`config.mk`:
```
export PLATFORM = asap7
export DESIGN_NAME = autoconfig_zii_multi
export DESIGN_NICKNAME = d
export VERILOG_FILES = /design/src/rtl/autoconfig_pkg.sv /design/src/rtl/autoconfig_er_rom.sv /design/src/rtl/autoconfig_zii_multi.sv
export SDC_FILE = /design/constraint.sdc
export NUM_CORES = 1
export LEC_CHECK = 0
export BUFFER_PORTS_ARGS = -buffer_cell BUFx2_ASAP7_75t_R
export CAP_MARGIN = 20
export CORE_ASPECT_RATIO = 0.8
export CORE_MARGIN = 1.2
export CORE_UTILIZATION = 56
export CORNER = BC
export CTS_BUF_LIST = BUFx4_ASAP7_75t_R
export DETAILED_ROUTE_END_ITERATION = 6
export PLACE_DENSITY = 0.87
export SETUP_SLACK_MARGIN = 2.0
export SLEW_MARGIN = 30
export SYNTH_ARGS = -nofsm -noshare
export SYNTH_HDL_FRONTEND = slang
export SYNTH_SLANG_ARGS = --single-unit
export TNS_END_PERCENT = 100
```
`constraint.sdc`:
```
# times in ps, capacitances in fF
create_clock -name C7M -period 275 [get_ports C7M]
set_clock_uncertainty 20 [all_clocks]
set_input_delay 13.75 -clock C7M [delete_from_list [all_inputs] [get_ports C7M]]
set_output_delay 13.75 -clock C7M [all_outputs]
set_load 1 [all_outputs]
```
`src/rtl/autoconfig_pkg.sv`:
```
// rtl/autoconfig_pkg.sv - shared AutoConfig offsets, er_Type bits and board states
package autoconfig_pkg;

    // Register offsets expressed as A[6:1] (byte offset / 2)
    localparam logic [5:0] ER_TYPE_HI      = 6'h00;
    localparam logic [5:0] ER_TYPE_LO      = 6'h01;
    localparam logic [5:0] ER_PROD_HI      = 6'h02;
    localparam logic [5:0] ER_PROD_LO      = 6'h03;
    localparam logic [5:0] ER_FLAGS_HI     = 6'h04;
    localparam logic [5:0] ER_FLAGS_LO     = 6'h05;
    localparam logic [5:0] ER_MFG_FIRST    = 6'h08;
    localparam logic [5:0] ER_SERIAL_FIRST = 6'h0C;
    localparam logic [5:0] ER_SERIAL_LAST  = 6'h13;
    localparam logic [5:0] ER_ROMVEC_FIRST = 6'h14;
    localparam logic [5:0] ER_RSVD_HI      = 6'h20;
    localparam logic [5:0] ER_RSVD_LO      = 6'h21;
    localparam logic [5:0] ER_BASE_HI      = 6'h24;
    localparam logic [5:0] ER_BASE_LO      = 6'h25;
    localparam logic [5:0] ER_SHUTUP       = 6'h26;

    localparam logic [1:0] ER_TYPE_ZII          = 2'b11;
    localparam int         ER_TYPE_LINK_MEM_BIT = 5;
    localparam int         ER_TYPE_ROM_VEC_BIT  = 4;
    localparam logic [2:0] ER_SIZE_8M           = 3'b000;
    localparam logic [2:0] ER_SIZE_64K          = 3'b001;
    localparam logic [2:0] ER_SIZE_128K         = 3'b010;
    localparam logic [2:0] ER_SIZE_256K         = 3'b011;
    localparam logic [2:0] ER_SIZE_512K         = 3'b100;
    localparam logic [2:0] ER_SIZE_1M           = 3'b101;
    localparam logic [2:0] ER_SIZE_2M           = 3'b110;
    localparam logic [2:0] ER_SIZE_4M           = 3'b111;

    localparam logic [15:0] DEFAULT_MFG_ID = 16'h144A;

    typedef enum logic [1:0] {
        BS_UNCONF,
        BS_ACTIVE,
        BS_CONFIGURED,
        BS_SHUTUP
    } board_state_e;

endpackage

```
`src/rtl/autoconfig_er_rom.sv`:
```
// rtl/autoconfig_er_rom.sv - combinational expansion ROM nibble lookup for one board
module autoconfig_er_rom
    import autoconfig_pkg::*;
(
    input  logic [7:0]  type_byte,
    input  logic [7:0]  prod,
    input  logic [7:0]  flags,
    input  logic [15:0] mfg,
    input  logic [31:0] serial,
    input  logic [15:0] rom_vec,
    input  logic [5:0]  offset,
    output logic [3:0]  nibble
);

    logic [3:0] raw;
    logic       invert;
    logic [2:0] serial_k;

    always_comb begin
        raw      = 4'h0;
        invert   = 1'b1;
        serial_k = 3'(offset - ER_SERIAL_FIRST);
        if (offset == ER_TYPE_HI) begin
            raw    = type_byte[7:4];
            invert = 1'b0;
        end else if (offset == ER_TYPE_LO) begin
            raw    = type_byte[3:0];
            invert = 1'b0;
        end else if (offset == ER_PROD_HI) begin
            raw = prod[7:4];
        end else if (offset == ER_PROD_LO) begin
            raw = prod[3:0];
        end else if (offset == ER_FLAGS_HI) begin
            raw = flags[7:4];
        end else if (offset == ER_FLAGS_LO) begin
            raw = flags[3:0];
        end else if (offset[5:2] == ER_MFG_FIRST[5:2]) begin
            raw = 4'(mfg >> {2'd3 - offset[1:0], 2'b00});
        end else if (offset >= ER_SERIAL_FIRST && offset <= ER_SERIAL_LAST) begin
            raw = 4'(serial >> {3'd7 - serial_k, 2'b00});
        end else if (offset[5:2] == ER_ROMVEC_FIRST[5:2]) begin
            // Diag vector is only meaningful when the board advertises one
            if (type_byte[ER_TYPE_ROM_VEC_BIT])
                raw = 4'(rom_vec >> {2'd3 - offset[1:0], 2'b00});
        end else if (offset == ER_RSVD_HI || offset == ER_RSVD_LO) begin
            invert = 1'b0;
        end
        nibble = invert ? ~raw : raw;
    end

endmodule

```
`src/rtl/autoconfig_zii_multi.sv`:
```
// rtl/autoconfig_zii_multi.sv - Zorro II AutoConfig responder for several boards on one slot
module autoconfig_zii_multi
    import autoconfig_pkg::*;
#(
    parameter int                        NUM_BOARDS  = 2,
    parameter logic [15:0]               MFG_ID      = DEFAULT_MFG_ID,
    parameter logic [31:0]               SERIAL      = 32'h0,
    parameter logic [NUM_BOARDS*8-1:0]   ER_TYPE     = {8'hE7, 8'hD1},
    parameter logic [NUM_BOARDS*8-1:0]   ER_TYPE_ALT = {8'hE7, 8'hE0},
    parameter logic [NUM_BOARDS*8-1:0]   PROD_ID     = {8'd11, 8'd10},
    parameter logic [NUM_BOARDS*8-1:0]   ER_FLAGS    = {8'hC0, 8'hC0},
    parameter logic [NUM_BOARDS*16-1:0]  ROM_VEC     = {16'h0001, 16'h0000}
) (
    input  logic                      C7M,
    input  logic                      RESET_n,
    input  logic                      CFGIN_n,
    input  logic                      AS_n,
    input  logic                      DS_n,
    input  logic                      RW_n,
    input  logic [7:0]                A_HIGH,
    input  logic [5:0]                A_LOW,
    input  logic [3:0]                D_IN,
    input  logic [NUM_BOARDS-1:0]     SIZE_ALT,
    output logic [3:0]                D_OUT,
    output logic [3:0]                D_OE,
    output logic [NUM_BOARDS*8-1:0]   BASE,
    output logic [NUM_BOARDS-1:0]     CONFIGURED_n,
    output logic                      CFGOUT_n
);

    localparam logic [2:0] NB = 3'(NUM_BOARDS);

    board_state_e state_q [NUM_BOARDS];
    board_state_e state_d [NUM_BOARDS];
    logic [2:0]  idx_q;
    logic [3:0]  pend_lo_q;
    logic        done_q;
    logic [1:0]  as_sync_q;
    logic        as_idle;
    logic        access, rd_cycle, wr_fire, advance, cur_term;
    logic [7:0]  cur_type, cur_prod, cur_flags;
    logic [15:0] cur_vec;
    logic [3:0]  rom_nibble;

    // Both synchroniser stages high: AS_n has really been released, not a stale sample
    assign as_idle = &as_sync_q;

    always_comb begin
        access    = !CFGIN_n && CFGOUT_n && (A_HIGH == 8'hE8) && !AS_n;
        rd_cycle  = access && !DS_n && RW_n;
        cur_type  = ER_TYPE[7:0];
        cur_prod  = PROD_ID[7:0];
        cur_flags = ER_FLAGS[7:0];
        cur_vec   = ROM_VEC[15:0];
        cur_term  = 1'b0;
        for (int i = 0; i < NUM_BOARDS; i++) begin
            if (idx_q == 3'(i)) begin
                cur_type  = SIZE_ALT[i] ? ER_TYPE_ALT[i*8 +: 8] : ER_TYPE[i*8 +: 8];
                cur_prod  = PROD_ID[i*8 +: 8];
                cur_flags = ER_FLAGS[i*8 +: 8];
                cur_vec   = ROM_VEC[i*16 +: 16];
                cur_term  = (state_q[i] == BS_CONFIGURED) || (state_q[i] == BS_SHUTUP);
            end
        end
        wr_fire = access && !DS_n && !RW_n && !done_q && !cur_term;
        advance = as_idle && cur_term && CFGOUT_n;
        for (int i = 0; i < NUM_BOARDS; i++) begin
            state_d[i] = state_q[i];
            if (idx_q == 3'(i)) begin
                if (state_q[i] == BS_UNCONF)
                    state_d[i] = BS_ACTIVE;
                if (wr_fire && A_LOW == ER_BASE_HI)
                    state_d[i] = BS_CONFIGURED;
                else if (wr_fire && A_LOW == ER_SHUTUP)
                    state_d[i] = BS_SHUTUP;
            end
        end
    end

    assign D_OE = rd_cycle ? 4'hF : 4'h0;

    autoconfig_er_rom u_rom (
        .type_byte (cur_type),
        .prod      (cur_prod),
        .flags     (cur_flags),
        .mfg       (MFG_ID),
        .serial    (SERIAL),
        .rom_vec   (cur_vec),
        .offset    (A_LOW),
        .nibble    (rom_nibble)
    );

    always_ff @(posedge C7M or negedge RESET_n) begin
        if (!RESET_n) begin
            D_OUT        <= 4'hF;
            BASE         <= '0;
            CONFIGURED_n <= '1;
            CFGOUT_n     <= 1'b1;
            idx_q        <= 3'd0;
            pend_lo_q    <= 4'h0;
            done_q       <= 1'b0;
            as_sync_q    <= 2'b11;
            for (int i = 0; i < NUM_BOARDS; i++)
                state_q[i] <= BS_UNCONF;
        end else begin
            as_sync_q <= {as_sync_q[0], AS_n};
            for (int i = 0; i < NUM_BOARDS; i++)
                state_q[i] <= state_d[i];
            if (wr_fire)
                done_q <= 1'b1;
            else if (as_idle)
                done_q <= 1'b0;
            if (rd_cycle)
                D_OUT <= rom_nibble;
            if (wr_fire && A_LOW == ER_BASE_LO)
                pend_lo_q <= D_IN;
            for (int i = 0; i < NUM_BOARDS; i++) begin
                if (idx_q == 3'(i) && wr_fire && A_LOW == ER_BASE_HI) begin
                    BASE[i*8 +: 8]  <= {D_IN, pend_lo_q};
                    CONFIGURED_n[i] <= 1'b0;
                end
            end
            if (advance) begin
                idx_q     <= idx_q + 3'd1;
                pend_lo_q <= 4'h0;
                if (idx_q + 3'd1 == NB)
                    CFGOUT_n <= 1'b0;
            end
        end
    end

endmodule
```
; ---- Word level (Yosys, flattened, before mapping)
; Index checks and enable logic that the tools add are counted.
[totals]
regBits = 37
inputBits = 26
output_inout_bits = 27
word_cells = 119
[op_classes]
n_addsub = 4
order_cmp = 2
n_eq_ne = 19
n_shift = 3
n_mux = 39
bitwise = 1
reduce_logical = 39
[op_table]
columns = cell, n
row1 = $mux W4, 14
row2 = $eq A6 B6 Y1 const B, 5
row3 = $logic_and A1 B1 Y1, 18
row4 = $mux W6, 3
row5 = $mux W1, 16
row6 = $shr A13 B4 Y4 const A, 1
row7 = $eq A6 B2 Y1 const B, 2
row8 = $eq A6 B3 Y1 const B, 2
row9 = $mux W2, 6
row10 = $eq A2 B2 Y1 const B, 4
row11 = $eq A8 B8 Y1 const B, 1
row12 = $reduce_and A2 Y1, 4
row13 = $eq A6 B1 Y1 const B, 1
row14 = $ge A6 B4 Y1 const B, 1
row15 = $le A6 B5 Y1 const B, 1
row16 = $logic_not A1 Y1, 6
row17 = $logic_not A6 Y1, 1
row18 = $reduce_bool A3 Y1, 2
row19 = $shr A1 B5 Y4 const A, 1
row20 = $eq A4 B2 Y1 const B, 1
row21 = $eq A4 B3 Y1 const B, 1
row22 = $logic_not A2 Y1, 2
row23 = $not A4 Y4, 1
row24 = $reduce_bool A2 Y1, 2
row25 = other kinds (9), 11

; ---- Logic depth before layout (Yosys ltp)
; Gate-level depths: netlist of run 1.
[logic_depth]
depth_word = 15
mapped_depth = 7
mapped_depth_nobuf = 5

; ---- Modules after synthesis
; Synthesis of run 1 repeated with hierarchy kept, for this count alone.
[unflattened]
hier_cells = 360
area_unflattened_um2 = 43.667
[by_module_without_submodules]
columns = mod, n_inst, cells_per_inst, area_per_inst_um2, seq_area_each_um2
row1 = autoconfig_zii_multi, 1, 194, 26.492, 13.268
row2 = autoconfig_er_rom, 1, 166, 17.175, 0.000

; ---- Least setup slack after synthesis of run 1
; No wires, ideal clock.
[synth_path]
kind = flip-flop to flip-flop
start = register idx_q[1]
end = register BASE[10]
setup_ps = 14.7
arrival_time_ps = 201.6
required_ps = 240.3
slack_ps = 38.6
path_stages_with_launch = 7
n_path_buf = 1
period_less_slack_ps = 236.4
cell_sequence = DFFASRHQNx1 -> AND2x2 -> OA211x2 -> OR5x1 -> BUFx6f -> NOR3x1 -> OA21x2
[synth_via]
elab_chain_len = 7
word_cells_on_any_way = 8
classes_between = eq/ne: 1 / mux: 2 / reduce/logical: 5
[synth_lines]
columns = item, line
row1 = start: declaration, autoconfig_zii_multi.sv:35  ; logic [2:0] idx_q;
row2 = start signal: assignment, autoconfig_zii_multi.sv:124  ; idx_q <= idx_q + 3'd1;
row3 = $logic_not A3 Y1, autoconfig_zii_multi.sv:57  ; if (idx_q == 3'(i)) begin
row4 = $mux W1 (2 in a row), autoconfig_zii_multi.sv:57
row5 = $logic_not A1 Y1, autoconfig_zii_multi.sv:65  ; wr_fire = access && !DS_n && !RW_n && !done_q && !cur_term;
row6 = $logic_and A1 B1 Y1, autoconfig_zii_multi.sv:65
row7 = $logic_and A1 B1 Y1 * (2 in a row), autoconfig_zii_multi.sv:118  ; if (idx_q == 3'(i) && wr_fire && A_LOW == ER_BASE_HI) begin
row8 = end signal: indexed assignment, autoconfig_zii_multi.sv:119  ; BASE[i*8 +: 8] <= {D_IN, pend_lo_q};
row9 = end: declaration, autoconfig_zii_multi.sv:26  ; output logic [NUM_BOARDS*8-1:0] BASE,
; Every way passes the cells marked *; elsewhere a longest branch is shown, timed or not.
; A chain may end at the register's enable or synchronous reset.

; ---- Final worst setup path of run 1
[layout_path]
start = register idx_q[1]
end = register BASE[7]
[layout_via]
elab_chain_len = 7
word_cells_on_any_way = 8
classes_between = eq/ne: 1 / mux: 2 / reduce/logical: 5
[layout_lines]
columns = item, line
row1 = $logic_not A3 Y1, "autoconfig_zii_multi.sv:57, autoconfig_zii_multi.sv:118"
row2 = $mux W1 (2 in a row), autoconfig_zii_multi.sv:57
row3 = $logic_not A1 Y1, autoconfig_zii_multi.sv:65
row4 = $logic_and A1 B1 Y1, autoconfig_zii_multi.sv:65
row5 = $logic_and A1 B1 Y1 * (2 in a row), autoconfig_zii_multi.sv:118
; Marks and branches as above.

==> results.md, run 1 <==
Run status:
- The run finished with clean final reports.

Place:
- Input and output buffers added on the ports amount to 51.
- At the end of routability-driven placement, the weighted congestion stood at 0.562.
- The area after detailed placement is 33.4 um2.
- After legalization and detailed placement, the total HPWL measured 412 um.

Power:
- Power spread over the standard cell area amounts to 7510 nW/um2.
- Power comes to 280 uW.
- The worst-case vdd ir drop is 3320 uV.
- The static leakage power is 0.0198 uW.

Floorplan:
- The count of boundary I/O pins is 53.
- The number of core rows is 22.
- In this run the vertical extent of the chip is 8.74 um.
- The floorplan die area is 90.3 um2.
- The die is 10.3 um wide.
- For this configuration, the core starts out at a cell density of 0.601.
- The core region area is 46.8 um2.

Detailed routing:
- After detailed routing, the wire length on M2 is 190 um.
- The first TritonRoute pass finished after 3 iterations.
- The average wire per cell in the routed design is 1.62 um.
- For this run, design rule violations remaining after detail routing come to 0.
- In the detailed route, the total length drawn on M3 is 291 um.
- Summed over all nets, wire length on M4 after detailed routing comes to 80 um.
- Across all layers, the routed design uses 2380 vias.
- Once detail routing completed, the nets flagged for antenna violations numbered 0.
- Using the TritonRoute via totals, the vias-per-cell ratio works out to 6.47.
- After detailed routing, the total wire length is 597 um.
- After the first detailed-routing iteration, the DRC count stood at 41.

STA:
- Summed over all failing endpoints, the final setup total negative slack is 0 ps.
- The shortest period the worst path allows is 264 ps.
- The total count of hold-check failures in the final report is 0.
- The worst hold slack is 1.56 ps.
- The slew at the pin closest to its max-slew limit is 93.4 ps.
- Setup repair after global routing left no endpoint under its margin.
- Based on the critical path, the design can be clocked at up to 3790 MHz.
- The worst slew slack as a fraction of its limit is 0.708.
- The final count of pins violating max slew is 0.
- Of the available clock period, the critical path in the final layout requires 0.958.
- Setup violations remaining at the end of the flow were counted as 0.

Worst setup path:
- Walking the worst path, the cells encountered are AND2x2, OA211x2, OR5x2, BUFx3, OR4x1, OA21x2.
- The worst setup path is captured at a flop.
- The worst path buffer plus inverter count is 1.
- The worst register-to-register path begins at idx_q[1].
- The startpoint class of the critical path is a flop.
- Among all stages on the critical path, the largest delay is contributed by OR5x2.
- The delay contributed by the slowest stage of the critical path is 56 ps.
- The required time of the critical path is 292 ps.
- The worst register-to-register path has a setup slack of 11 ps.
- The reg-to-reg endpoint is BASE[7].
- The critical setup path kind is flop to flop.
- The data arrival time of the worst path is 281 ps.
- Measured in cells, the most critical reg-to-reg path has a length of 6.
- Among cell families on the critical path, the largest total delay comes from simple AND/OR/NAND/NOR gates.
- Along the worst path, the maximum fanout reaches 9.

Synthesis:
- The mean area per synthesized cell is 0.140 um2.
- The sequential cell area fraction in the yosys report is 0.471.
- The total standard cell area after synthesis is 28.2 um2.
- Synthesis produced a netlist whose cell count is 201.
- Counting distinct cell types in the post-synthesis netlist gives 31.
- For this run, the number of Yosys warnings is 1.
- Counting flops and latches in the post-synthesis netlist gives 35.

Finish:
- The total of fill cells in the finished design is 216.
- Compared with the post-synthesis result, the final layout area differs by 32.3%.
- The multi-input logic area is 11.5 um2.
- Of the cells placed in the final design, the portion with a size suffix greater than 1 is 0.451.
- The library cell used most frequently in the layout, excluding fill and tap cells, is BUFx2.
- The repair_antennas step left the layout with diodes totalling 0.
- In the layout the commonest cells are 91 x BUFx2, 44 x INVx1, 35 x DFFASRHQNx1, 35 x TIEHIx1, 22 x OR4x1.
- The core utilization of the finished layout is 0.795.
- The area occupied by registers is 13.3 um2.
- The net count reported at finish is 349.
- The design area is 37.2 um2.

CTS:
- The count of H-tree levels built during CTS is 2.
- TritonCTS built the clock tree.
- The clock passes through at most 2 buffers.
- The total clock sinks is 35.
- The clock root buffer is BUFx4.
- Once the clock tree was built, the setup fixing pass inserted 0 buffers.
- The clock latency of the later-clocked register in the worst-skew pair is 42 ps.
- The clock transition time at the flip-flop clock pins of the worst setup and hold paths is 18 ps.
- In this run, CTS created clock tree buffers numbering 5.

Job:
- The number of maximum-capacitance constraint violations is 0.

Global route:
- The total grt overflow is 0.
- The first global-routing pass estimated 1000 um of wire.
- Entering global routing, the biggest net connects 29 pins.
- The number of global-route vias before repair was 2250.
- The total routing resource utilization after global routing is 0.0845.

Hold path:
- The type of the tightest min-delay check is primary input to async pin.
[cell families (layout without fill, tap and decap cells)]
family	count (synthesis)	after routing	share of synthesized area
other	1	35	0.00155
AOI/OAI and AO/OA	43	43	0.176
DFF	35	35	0.471
and+or+nand+nor	63	63	0.222
xor gates and xnor gates	1	1	0.00570
buffers and inverters	58	147	0.123
[power by group]
part           switching [uW]  leakage, uW  internal [uW]
Sequential              0.335      0.00367            114
Combinational            25.3       0.0156           20.0
Clock                    70.2     0.000544           49.6
[routing by layer]
layer | global-route usage | share of wire | vias to the layer above
M1 | - | - | 889
M6 | 0 | 0 | 0
M5 | 0.0355 | 0.057 | 0
M2 | 0.183 | 0.32 | 1243
M4 | 0.0306 | 0.13 | 39
M3 | 0.166 | 0.49 | 209
M7 | 0 | 0 | -
[timing repair]
| action | 4_1_cts | 5_1_grt |
|---|---|---|
| endpoints found under the setup margin | 4 | 13 |
| resized for setup | 1 | 3 |
| hold buffers | 39 | 1 |
| gates cloned | 0 | 0 |
| pin swaps | 0 | 0 |
| hold endpoints to repair | 53 | 1 |
[worst register-to-register path, delay by kind of cell (launching register included)]
family                 cells  stage delay, ps
buffers and inverters      1              28
DFF                        1              51
and+or+nand+nor            3             112
AOI/OAI and AO/OA          2              49
[cell type report]
| type | instances | area share |
|---|---|---|
| multi-input combinational | 107 | 0.310 |
| sequential | 35 | 0.356 |
| clock buffer | 5 | 0.0137 |
| tap | 44 | 0.0345 |
| timing repair buffer | 94 | 0.185 |
| clock inverter | 3 | 0.00626 |
| tie | 35 | 0.0411 |
| inverter | 45 | 0.0532 |
[stage by stage]
step,cells,worst slack (ps)
2_1_floorplan,235,38.6
3_3_place_gp,320,12.9
3_5_place_dp,320,11.9
4_1_cts,367,8.07
5_1_grt,368,6.55
6_report,368,11.5
[Yosys cell counts]
master       number  area, um2
AOI211x1          2      0.350
OR4x2             2      0.233
NOR3x1            2      0.321
AND4x1            2      0.204
OR4x1            22       2.25
OAI22x1           1      0.146
XNOR2x2           1      0.160
OA21x2           18       1.84
OA33x2            1      0.146
OA211x2           6      0.700
BUFx12f           2      0.525
AND2x2            3      0.262
AND5x1            1      0.117
OA22x2            2      0.292
AND3x1            1     0.0875
BUFx6f            2      0.292
INVx1            45       1.97
AO31x2            1      0.233
BUFx2             7      0.510
TIEHIx1           1     0.0437
NOR2x1            6      0.525
NAND2x1           6      0.525
DFFASRHQNx1      35       13.3
AO21x1            6      0.525
OR5x1             3      0.350
BUFx3             2      0.175
NAND3x1           1      0.160
AO33x2            1      0.146
OR3x1             9      0.787
OAI21x1           5      0.583
OR2x2             5      0.437
[worst max-delay path by stage]
stage,start,end,slack [ps],depth (start not counted)
final,idx_q[1],BASE[7],11,6
after global routing,idx_q[1],BASE[10],7,5
after CTS,idx_q[1],BASE[7],8,5
after detailed placement,idx_q[1],BASE[1],12,5
after global placement,idx_q[1],BASE[5],13,5
after floorplan,idx_q[1],BASE[10],39,6
[registers in the layout (all words and copies together), names as in the netlist]
| name | count |
|---|---|
| as_sync_q | 2 |
| CFGOUT_n | 1 |
| pend_lo_q | 4 |
| D_OUT | 4 |
| idx_q | 3 |
| done_q | 1 |
| BASE | 16 |
| state_q | 2 |
| CONFIGURED_n | 2 |
(Power assumes the default switching activity.)
==> run 2: changes to the inputs <==
--- a/config.mk
+++ b/config.mk
@@ -11,3 +11,3 @@
 export CORE_MARGIN = 1.2
-export CORE_UTILIZATION = 56
+export CORE_UTILIZATION = 59
 export CORNER = BC
@@ -20,2 +20,4 @@
 export SYNTH_HDL_FRONTEND = slang
+export SYNTH_HIERARCHICAL = 1
+export SYNTH_MINIMUM_KEEP_SIZE = 0
 export SYNTH_SLANG_ARGS = --single-unit
--- a/constraint.sdc
+++ b/constraint.sdc
@@ -5,2 +5,2 @@
 set_output_delay 13.75 -clock C7M [all_outputs]
-set_load 1 [all_outputs]
+set_load 5 [all_outputs]
==> run 2 against run 1 <==
Compared with the run above: power up 20%; via count rose by 57%; clock power about the same; utilization decreased by 0.46 points; worst setup slack got worse by 2.5 ps; routed wire length grew 53%; sequential share of layout area shrank 12 points; flip-flop and latch count is the same; critical endpoint is now state_q[3]; synthesized area increased by 55%; largest cell class is now multi-input combinational cells; fmax shrank 0.93%; non-clock buffer count fell by 6.
==> results.md, run 2 <==
Worst setup path:
- The worst-path maximum fanout is 19.
- In this design, the stage delay of the slowest critical-path cell is 59 ps.
- The slowest library cell on the worst path is DFFASRHQNx1.
- The data arrival time of the worst path is 274 ps.
- The worst path buffer plus inverter count is 5.
- The required time of the critical path is 283 ps.
- Broken down by cell family, the worst path's largest delay share belongs to buffers and inverters.
- The startpoint class of the critical path is a flop.
- Traced cell by cell, the critical path runs through INVx2, AOI211x1, OR4x1, BUFx3, OR4x2, BUFx2, BUFx2, OAI21x1, BUFx2.
- The most prevalent standard cell on the critical path is BUFx2.
- The critical setup path kind is flop to flop.
- The kind of end point of the critical path is a flop.

Synthesis:
- The number of register bits inferred by synthesis is 35.
- The count of cell types in the netlist is 39.
- The share of synthesized area in the top cell type comes to 0.304.
- Ranked by instance count, the synthesized netlist is headed by 71 x INVx1, 35 x DFFASRHQNx1, 28 x OA21x2.
- The post-synthesis cell count is 360.
- Yosys printed 33 warnings.
- Yosys attributes the largest share of cell area to DFFASRHQNx1 30%, INVx1 7.1%, OA21x2 6.5%.
- The most common cell in the synthesized netlist is INVx1.
- The fraction of synthesis flops using an asynchronous set or reset pin is 1.00.
- Summing every instance area after synthesis gives 43.7 um2.
- The sequential cell area fraction in the yosys report is 0.304.
- In the synthesized netlist the dominant register cell turns out to be DFFASRHQNx1.
- The mean area per synthesized cell is 0.121 um2.
- The synthesized design spends more area on one cell type than any other, namely DFFASRHQNx1.

Detailed routing:
- Before antenna repair, the detailed router went through 4 iterations.
- In the routed layout, each cell is associated on average with a via count of 6.20.
- In the final routing, the length of wire on M2 measures 324 um.
- Once detail routing completed, the nets flagged for antenna violations numbered 0.
- The average wire per cell in the routed design is 1.52 um.
- The amount of wire on M3 after detailed routing is 411 um.
- The routed design has 911 um of wire.
- The routed via count is 3726.
- In the routed design, unresolved DRC markers number 0.
- The total M4 wirelength after detailed routing is 141 um.
- In this run, the number of DRC markers left after iteration 0 of detailed routing was 105.

CTS:
- Counting the buffers created by CTS gives 5.
- The maximum clock path buffer count is 2.
- TritonCTS built the clock tree.
- The post-cts resize count is 0.
- The total clock sinks is 35.
- The count of H-tree levels built during CTS is 2.
- The clock root buffer is BUFx4.
- The clock transition time at the flip-flop clock pins of the worst setup and hold paths is 16 ps.
- The later pin in the worst-skew pair is clocked with a latency of 41 ps.

Run status:
- The run finished with clean final reports.

Power:
- Of the total power, registers draw 0.357.
- The net switching power is 127 uW.
- The worst-case vdd ir drop is 2750 uV.
- Of the total power, combinational logic draws 0.296.
- Power spread over the standard cell area amounts to 6100 nW/um2.
- The static leakage power is 0.0308 uW.
- The proportion of total power due to net switching is 0.378.
- The share of total power dissipated in the clock network is 0.347.
- The internal power is 209 uW.

Finish:
- Of the cells placed in the final design, the portion with a size suffix greater than 1 is 0.340.
- Once layout is done, the placed cells without fillers occupy 55.1 um2.
- The antenna diode count is 0.
- Counting flops per register, the top entry is BASE.
- Relative to the synthesized area, the layout overhead comes to 26.1%.
- The largest registers in the layout are BASE (16), D_OUT (4), pend_lo_q (4).
- The library cell used most frequently in the layout, excluding fill and tap cells, is BUFx2.
- The multi-input combinational cells in the finished layout cover a total of 24.5 um2.
- Summing all flip-flop and latch instances after layout gives 13.3 um2.
- The total of fill cells in the finished design is 372.
- The net count reported at finish is 572.
- The top cell types in the final layout, fill and taps aside, are 77 x BUFx2, 71 x INVx1, 70 x TIELOx1.
- The flip-flop count of the largest register, all copies and words added is 16.

Place:
- The total of buffers placed on input and output ports is 51.
- The wire-length estimate of the detail-placed layout is 683 um.
- The congestion estimate from routability-driven global placement came to 0.574.
- Summing all placed instances gives a cell area of 52.2 um2.

Global route:
- The total overflow left after global routing is 0.
- The number of global-route vias before repair is 3261.
- The first global-routing pass estimated 1490 um of wire.
- The total routing resource utilization after global routing is 0.0924.
- The largest net degree at the start of global routing is 35.

Floorplan:
- The starting utilization of the core area is 0.627.
- The die covers 121 um2.
- Pin placement for this block handled 53 I/O pins.
- After floorplanning, the core was sized to cover 69.7 um2.
- The number of core rows is 27.
- The die is 12.0 um wide.
- The die is 10.1 um tall.

Job:
- Across the run, the number of max-cap violations was 0.

STA:
- Setup violations remaining at the end of the flow were counted as 0.
- The final count of pins violating max slew is 0.
- In the finished design, the share of the clock period the worst path needs comes to 0.967.
- The clock period could shrink to 266 ps.
- The sum of negative setup slack is 0 ps.
- The slew at the pin closest to its max-slew limit is 96.7 ps.
- The total count of hold-check failures in the final report was 0.
- Setup repair after global routing left no endpoint under its margin.
- Timing would allow up to 3760 MHz.
- The worst slew slack as a fraction of its limit is 0.698.

Hold path:
- The type of the tightest min-delay check is primary input to flop.
==> run 2: cell types whose count changed in the layout (fill, tap and decap cells not counted), sizes merged, moves of 9 or more <==
cell	previous run	this run
AOI21	0	12
OA211	6	21
TIELO	0	70
OA21	18	28
NAND2	6	24
INV	48	77
TIEHI	35	46
AND2	3	19
AO21	6	15
==> run 2: worst min-delay path: cells and delay by family <==
family,cells,cell delay [ps]
buffers and inverters,1,11
and+or+nand+nor,2,34
AOI/OAI and AO/OA,1,16
==> run 2: metal layers <==
layer / track usage / part of all wire / up-vias
M1: - / - / 1488
M2: 0.229 / 0.36 / 1892
M3: 0.169 / 0.45 / 308
M4: 0.0273 / 0.15 / 38
M5: 0.0254 / 0.037 / 0
M6: 0 / 0 / 0
M7: 0 / 0 / -
==> run 2: worst paths after layout <==
path | from | end | slack [ps] | depth (start not counted)
min | A_HIGH[6] | done_q | 2 | 4
max in group asynchronous | RESET_n | CONFIGURED_n[0] | 186 | 5
min reg2reg | as_sync_q[0] | as_sync_q[1] | 15 | 1
min in group asynchronous | RESET_n | CFGOUT_n | 6 | 5
max | idx_q[0] | state_q[3] | 9 | 9
max reg2reg | idx_q[0] | state_q[3] | 9 | 9
==> run 2: logic make-up (layout without fill, tap and decap cells) <==
logic type                after synthesis  count (layout)  synth area share
DFF                                    35              35             0.304
AOI/OAI and AO/OA                      99              99             0.263
other                                   2             116           0.00200
xor gates and xnor gates                3               3            0.0120
buffers and inverters                  97             170             0.134
and+or+nand+nor                       124             124             0.285
==> run 2: metrics by stage <==
stage	power (uW)	hold WS (ps)	std cells	util	worst slack (ps)
after global routing	347	2.29	601	0.791	2.40
final	336	1.64	601	0.791	8.98
after global placement	214	-1.90	564	0.749	28.6
after floorplan	200	-32.0	474	-	25.8
after CTS	334	0.0215	598	0.786	6.40
after detailed placement	214	-1.84	564	0.749	24.2
==> run 2: power groups by stage <==
| stage | combinational [uW] | clock [uW] | sequential, uW |
|---|---|---|---|
| after floorplan | 76.2 | 0 | 123 |
| after global routing | 105 | 122 | 120 |
| after CTS | 97.9 | 116 | 120 |
| after global placement | 90.2 | 0 | 123 |
| final | 99.6 | 117 | 120 |
| after detailed placement | 90.8 | 0 | 124 |
==> run 2: area by class of cell <==
| class | count | area share |
|---|---|---|
| Multi-Input combinational cell | 226 | 0.444 |
| Tie cell | 116 | 0.0921 |
| Clock inverter | 3 | 0.00344 |
| Sequential cell | 35 | 0.241 |
| Inverter | 74 | 0.0601 |
| Timing Repair Buffer | 88 | 0.121 |
| Clock buffer | 5 | 0.00926 |
| Tap cell | 54 | 0.0286 |
==> run 2: timing repair <==
| action | 4_1_cts | 5_1_grt |
|---|---|---|
| setup buffers | 0 | 3 |
| endpoints found under the setup margin | 0 | 1 |
| hold buffers | 26 | 0 |
| hold endpoints to repair | 54 | 0 |
==> run 3: changes to the inputs <==
- CORE_MARGIN: 1.2 -> 2.5
==> run 3 against run 2 <==
Compared with the run above: worst setup slack improved by 5.4 ps; global-route usage decreased by 2.7 points; clock-buffer cell count unchanged; clock power increased by 5%; flip-flop and latch count unchanged; critical path depth unchanged; worst hold slack got worse by 1.2 ps; sequential power about the same; largest power group is now clock.
==> results.md, run 3 (synthesis results as in run 2) <==
Detailed routing:
- The violation count after the first detailed-routing iteration is 138.
- Dividing the detail-routed via count by the number of cells gives 6.23.
- The routed via count is 3745.
- The average wire per cell in the routed design is 1.65 um.
- For this block, the routed nets add up to 992 um of wire.
- After detailed routing, the number of remaining DRC violations is 0.
- The count of TritonRoute iterations in the first routing pass is 4.
- The count of nets left with antenna violations once routing finished came out at 0.

CTS:
- The count of H-tree levels built during CTS is 2.
- The total clock sinks is 35.
- Counting the buffers created by CTS gives 5.
- The number of setup buffers added after CTS is 0.
- Clock-pin slew was measured on the worst setup and hold paths at 18 ps.
- The maximum clock path buffer count is 2.
- TritonCTS built the clock tree.
- The clock root buffer is BUFx4.
- The clock latency of the later-clocked register in the worst-skew pair is 43 ps.

STA:
- Measured against its own limit, the worst slew margin works out to 0.710.
- The sum of negative setup slack is 0 ps.
- Setup slack on the critical path of the routed design comes to 14.4 ps.
- In the finished design, the share of the clock period the worst path needs comes to 0.948.
- The shortest period the worst path allows is 261 ps.
- The slew at the pin closest to its max-slew limit is 92.7 ps.
- The maximum clock frequency is 3840 MHz.
- The final setup violation count is 0.
- Setup repair after global routing left no endpoint under its margin.
- The final count of pins violating max slew is 0.
- The total count of hold-check failures in the final report is 0.

Hold path:
- The type of the tightest min-delay check is primary input to flop.
- The hold path depth is 4.

Floorplan:
- The starting utilization of the core area is 0.627.
- In this run the horizontal extent of the chip is 14.6 um.
- The floorplan die area is 186 um2.
- The floorplan step set the die height to 12.7 um.
- The count of boundary I/O pins is 53.
- The number of core rows is 27.
- The core region area is 69.7 um2.

Global route:
- The total routing resource utilization after global routing is 0.0654.
- The first-pass GRT wire length is 1600 um.
- For this run the aggregate overflow at the end of global routing stands at 0.
- Entering global routing, the biggest net connects 28 pins.
- The number of global-route vias before repair is 3311.

Worst setup path:
- The cell count of the worst reg-to-reg path is 9.
- Along the worst path, the maximum fanout reaches 6.
- The data arrival time of the worst path is 270 ps.
- The kind of end point of the critical path is a flop.
- The worst setup path is launched from a flop.
- The critical setup path kind is flop to flop.
- Data on the critical path is required at its endpoint by 285 ps.
- The minimum setup slack among reg-to-reg paths is 14 ps.

Run status:
- The flow ran to the end, and the final reports show no timing, DRC or antenna violations.

Power:
- The power share of the combinational group is 0.294.
- For this design the ratio of total power to cell area is 6260 nW/um2.
- The internal power is 211 uW.
- The proportion of total power due to net switching is 0.386.
- The net switching power is 133 uW.
- The part of the total power dissipated in the clock network is 0.358.
- For this design the static power due to leakage is 0.0304 uW.
- The share of power burned in registers is 0.348.
- The worst-case IR drop observed on VDD is 2170 uV.
- The total power is 345 uW.

Finish:
- The register with the most flip-flops in the layout has 16 of them.
- The number of antenna diodes in the final layout is 0.
- Compared with the post-synthesis result, the final layout area differs by 25.9%.
- After the last flow step, the layout net total stands at 572.
- The largest registers in the layout are BASE (16), D_OUT (4), pend_lo_q (4).
- The most flop-heavy register is BASE.
- Leaving out fill and tap cells, the most frequent cells in the layout are 79 x BUFx2, 71 x INVx1, 70 x TIELOx1.
- The most common library cell in the layout ignoring fill and taps is BUFx2.
- The finished layout holds 601 standard cells, fillers aside.
- The share of cells above drive strength 1 is 0.342.

Place:
- The HPWL after detailed placement is 773 um.
- At the placement stage, the worst setup path has a slack of 18.3 ps.
- The total of buffers placed on input and output ports is 51.
- At the end of routability-driven placement, the weighted congestion stood at 0.570.
- The placed cell count is 565.

Job:
- The number of maximum-capacitance constraint violations is 0.
-- run 3: changes by cell type in the layout (fill, tap and decap cells not counted) --
cell / change
BUFx2: +2
BUFx6f: -2
INVx2: -1
INVx5: +1
OR4x1: -1
OR4x2: +1
-- run 3: worst paths after layout --
| path | end | startpoint |
|---|---|---|
| min | D_OUT[2] | A_LOW[4] |
| max | D_OUT[0] | idx_q[1] |
| max reg2reg | D_OUT[0] | idx_q[1] |
| min in group asynchronous | CFGOUT_n | RESET_n |
| min reg2reg | as_sync_q[1] | as_sync_q[0] |
| max in group asynchronous | CONFIGURED_n[0] | RESET_n |
-- run 3: per-layer routing --
metal / wire length (um) / vias up / global-route usage / part of all wire
M1: - / 1489 / - / -
M2: 349 / 1913 / 0.149 / 0.35
M3: 443 / 296 / 0.121 / 0.45
M4: 148 / 47 / 0.0271 / 0.15
M5: 51 / 0 / 0.0217 / 0.051
M6: 0 / 0 / 0 / 0
M7: 0 / - / 0 / 0
-- run 3: through the flow --
stage,hold slack (ps),cell area [um2],util
after detailed placement,-1.74,52.2,0.749
after global placement,-1.91,52.2,0.749
after global routing,-0.0486,55.0,0.789
final,0.469,55.0,0.789
after floorplan,-32.0,48.7,-
after CTS,0.0874,54.9,0.788
-- run 3: final cells by class --
cell class	instances	area (um2)
Clock buffer	5	0.510
Clock inverter	3	0.233
Fill cell	374	14.7
Inverter	74	3.31
Multi-Input combinational cell	226	24.5
Sequential cell	35	13.3
Tap cell	54	1.57
Tie cell	116	5.07
Timing Repair Buffer	88	6.55
-- run 3: what timing repair did --
item | in CTS | in global routing
endpoints found under the setup margin | 0 | 1
endpoints found under the hold margin | 54 | 1
hold buffers | 27 | 1
gates resized for setup | 0 | 1
-- run 3: power by group through the flow --
stage               Clock [uW]  Sequential (uW)  Combinational, uW
floorplan                    0              123               76.2
global placement             0              123               91.0
detailed placement           0              123               92.2
CTS                        122              120               99.0
global route               129              120                107
finish                     123              120                101
-- run 3: critical path: stages, from the launching register on --
cell and delay (ps):
DFFASRHQNx1 51, NAND2x1 27, AO21x1 21, INVx1 7, OR5x1 44, AOI211x1 14, OR5x1 18, AO21x1 15
XOR2x1 15, AO21x1 14
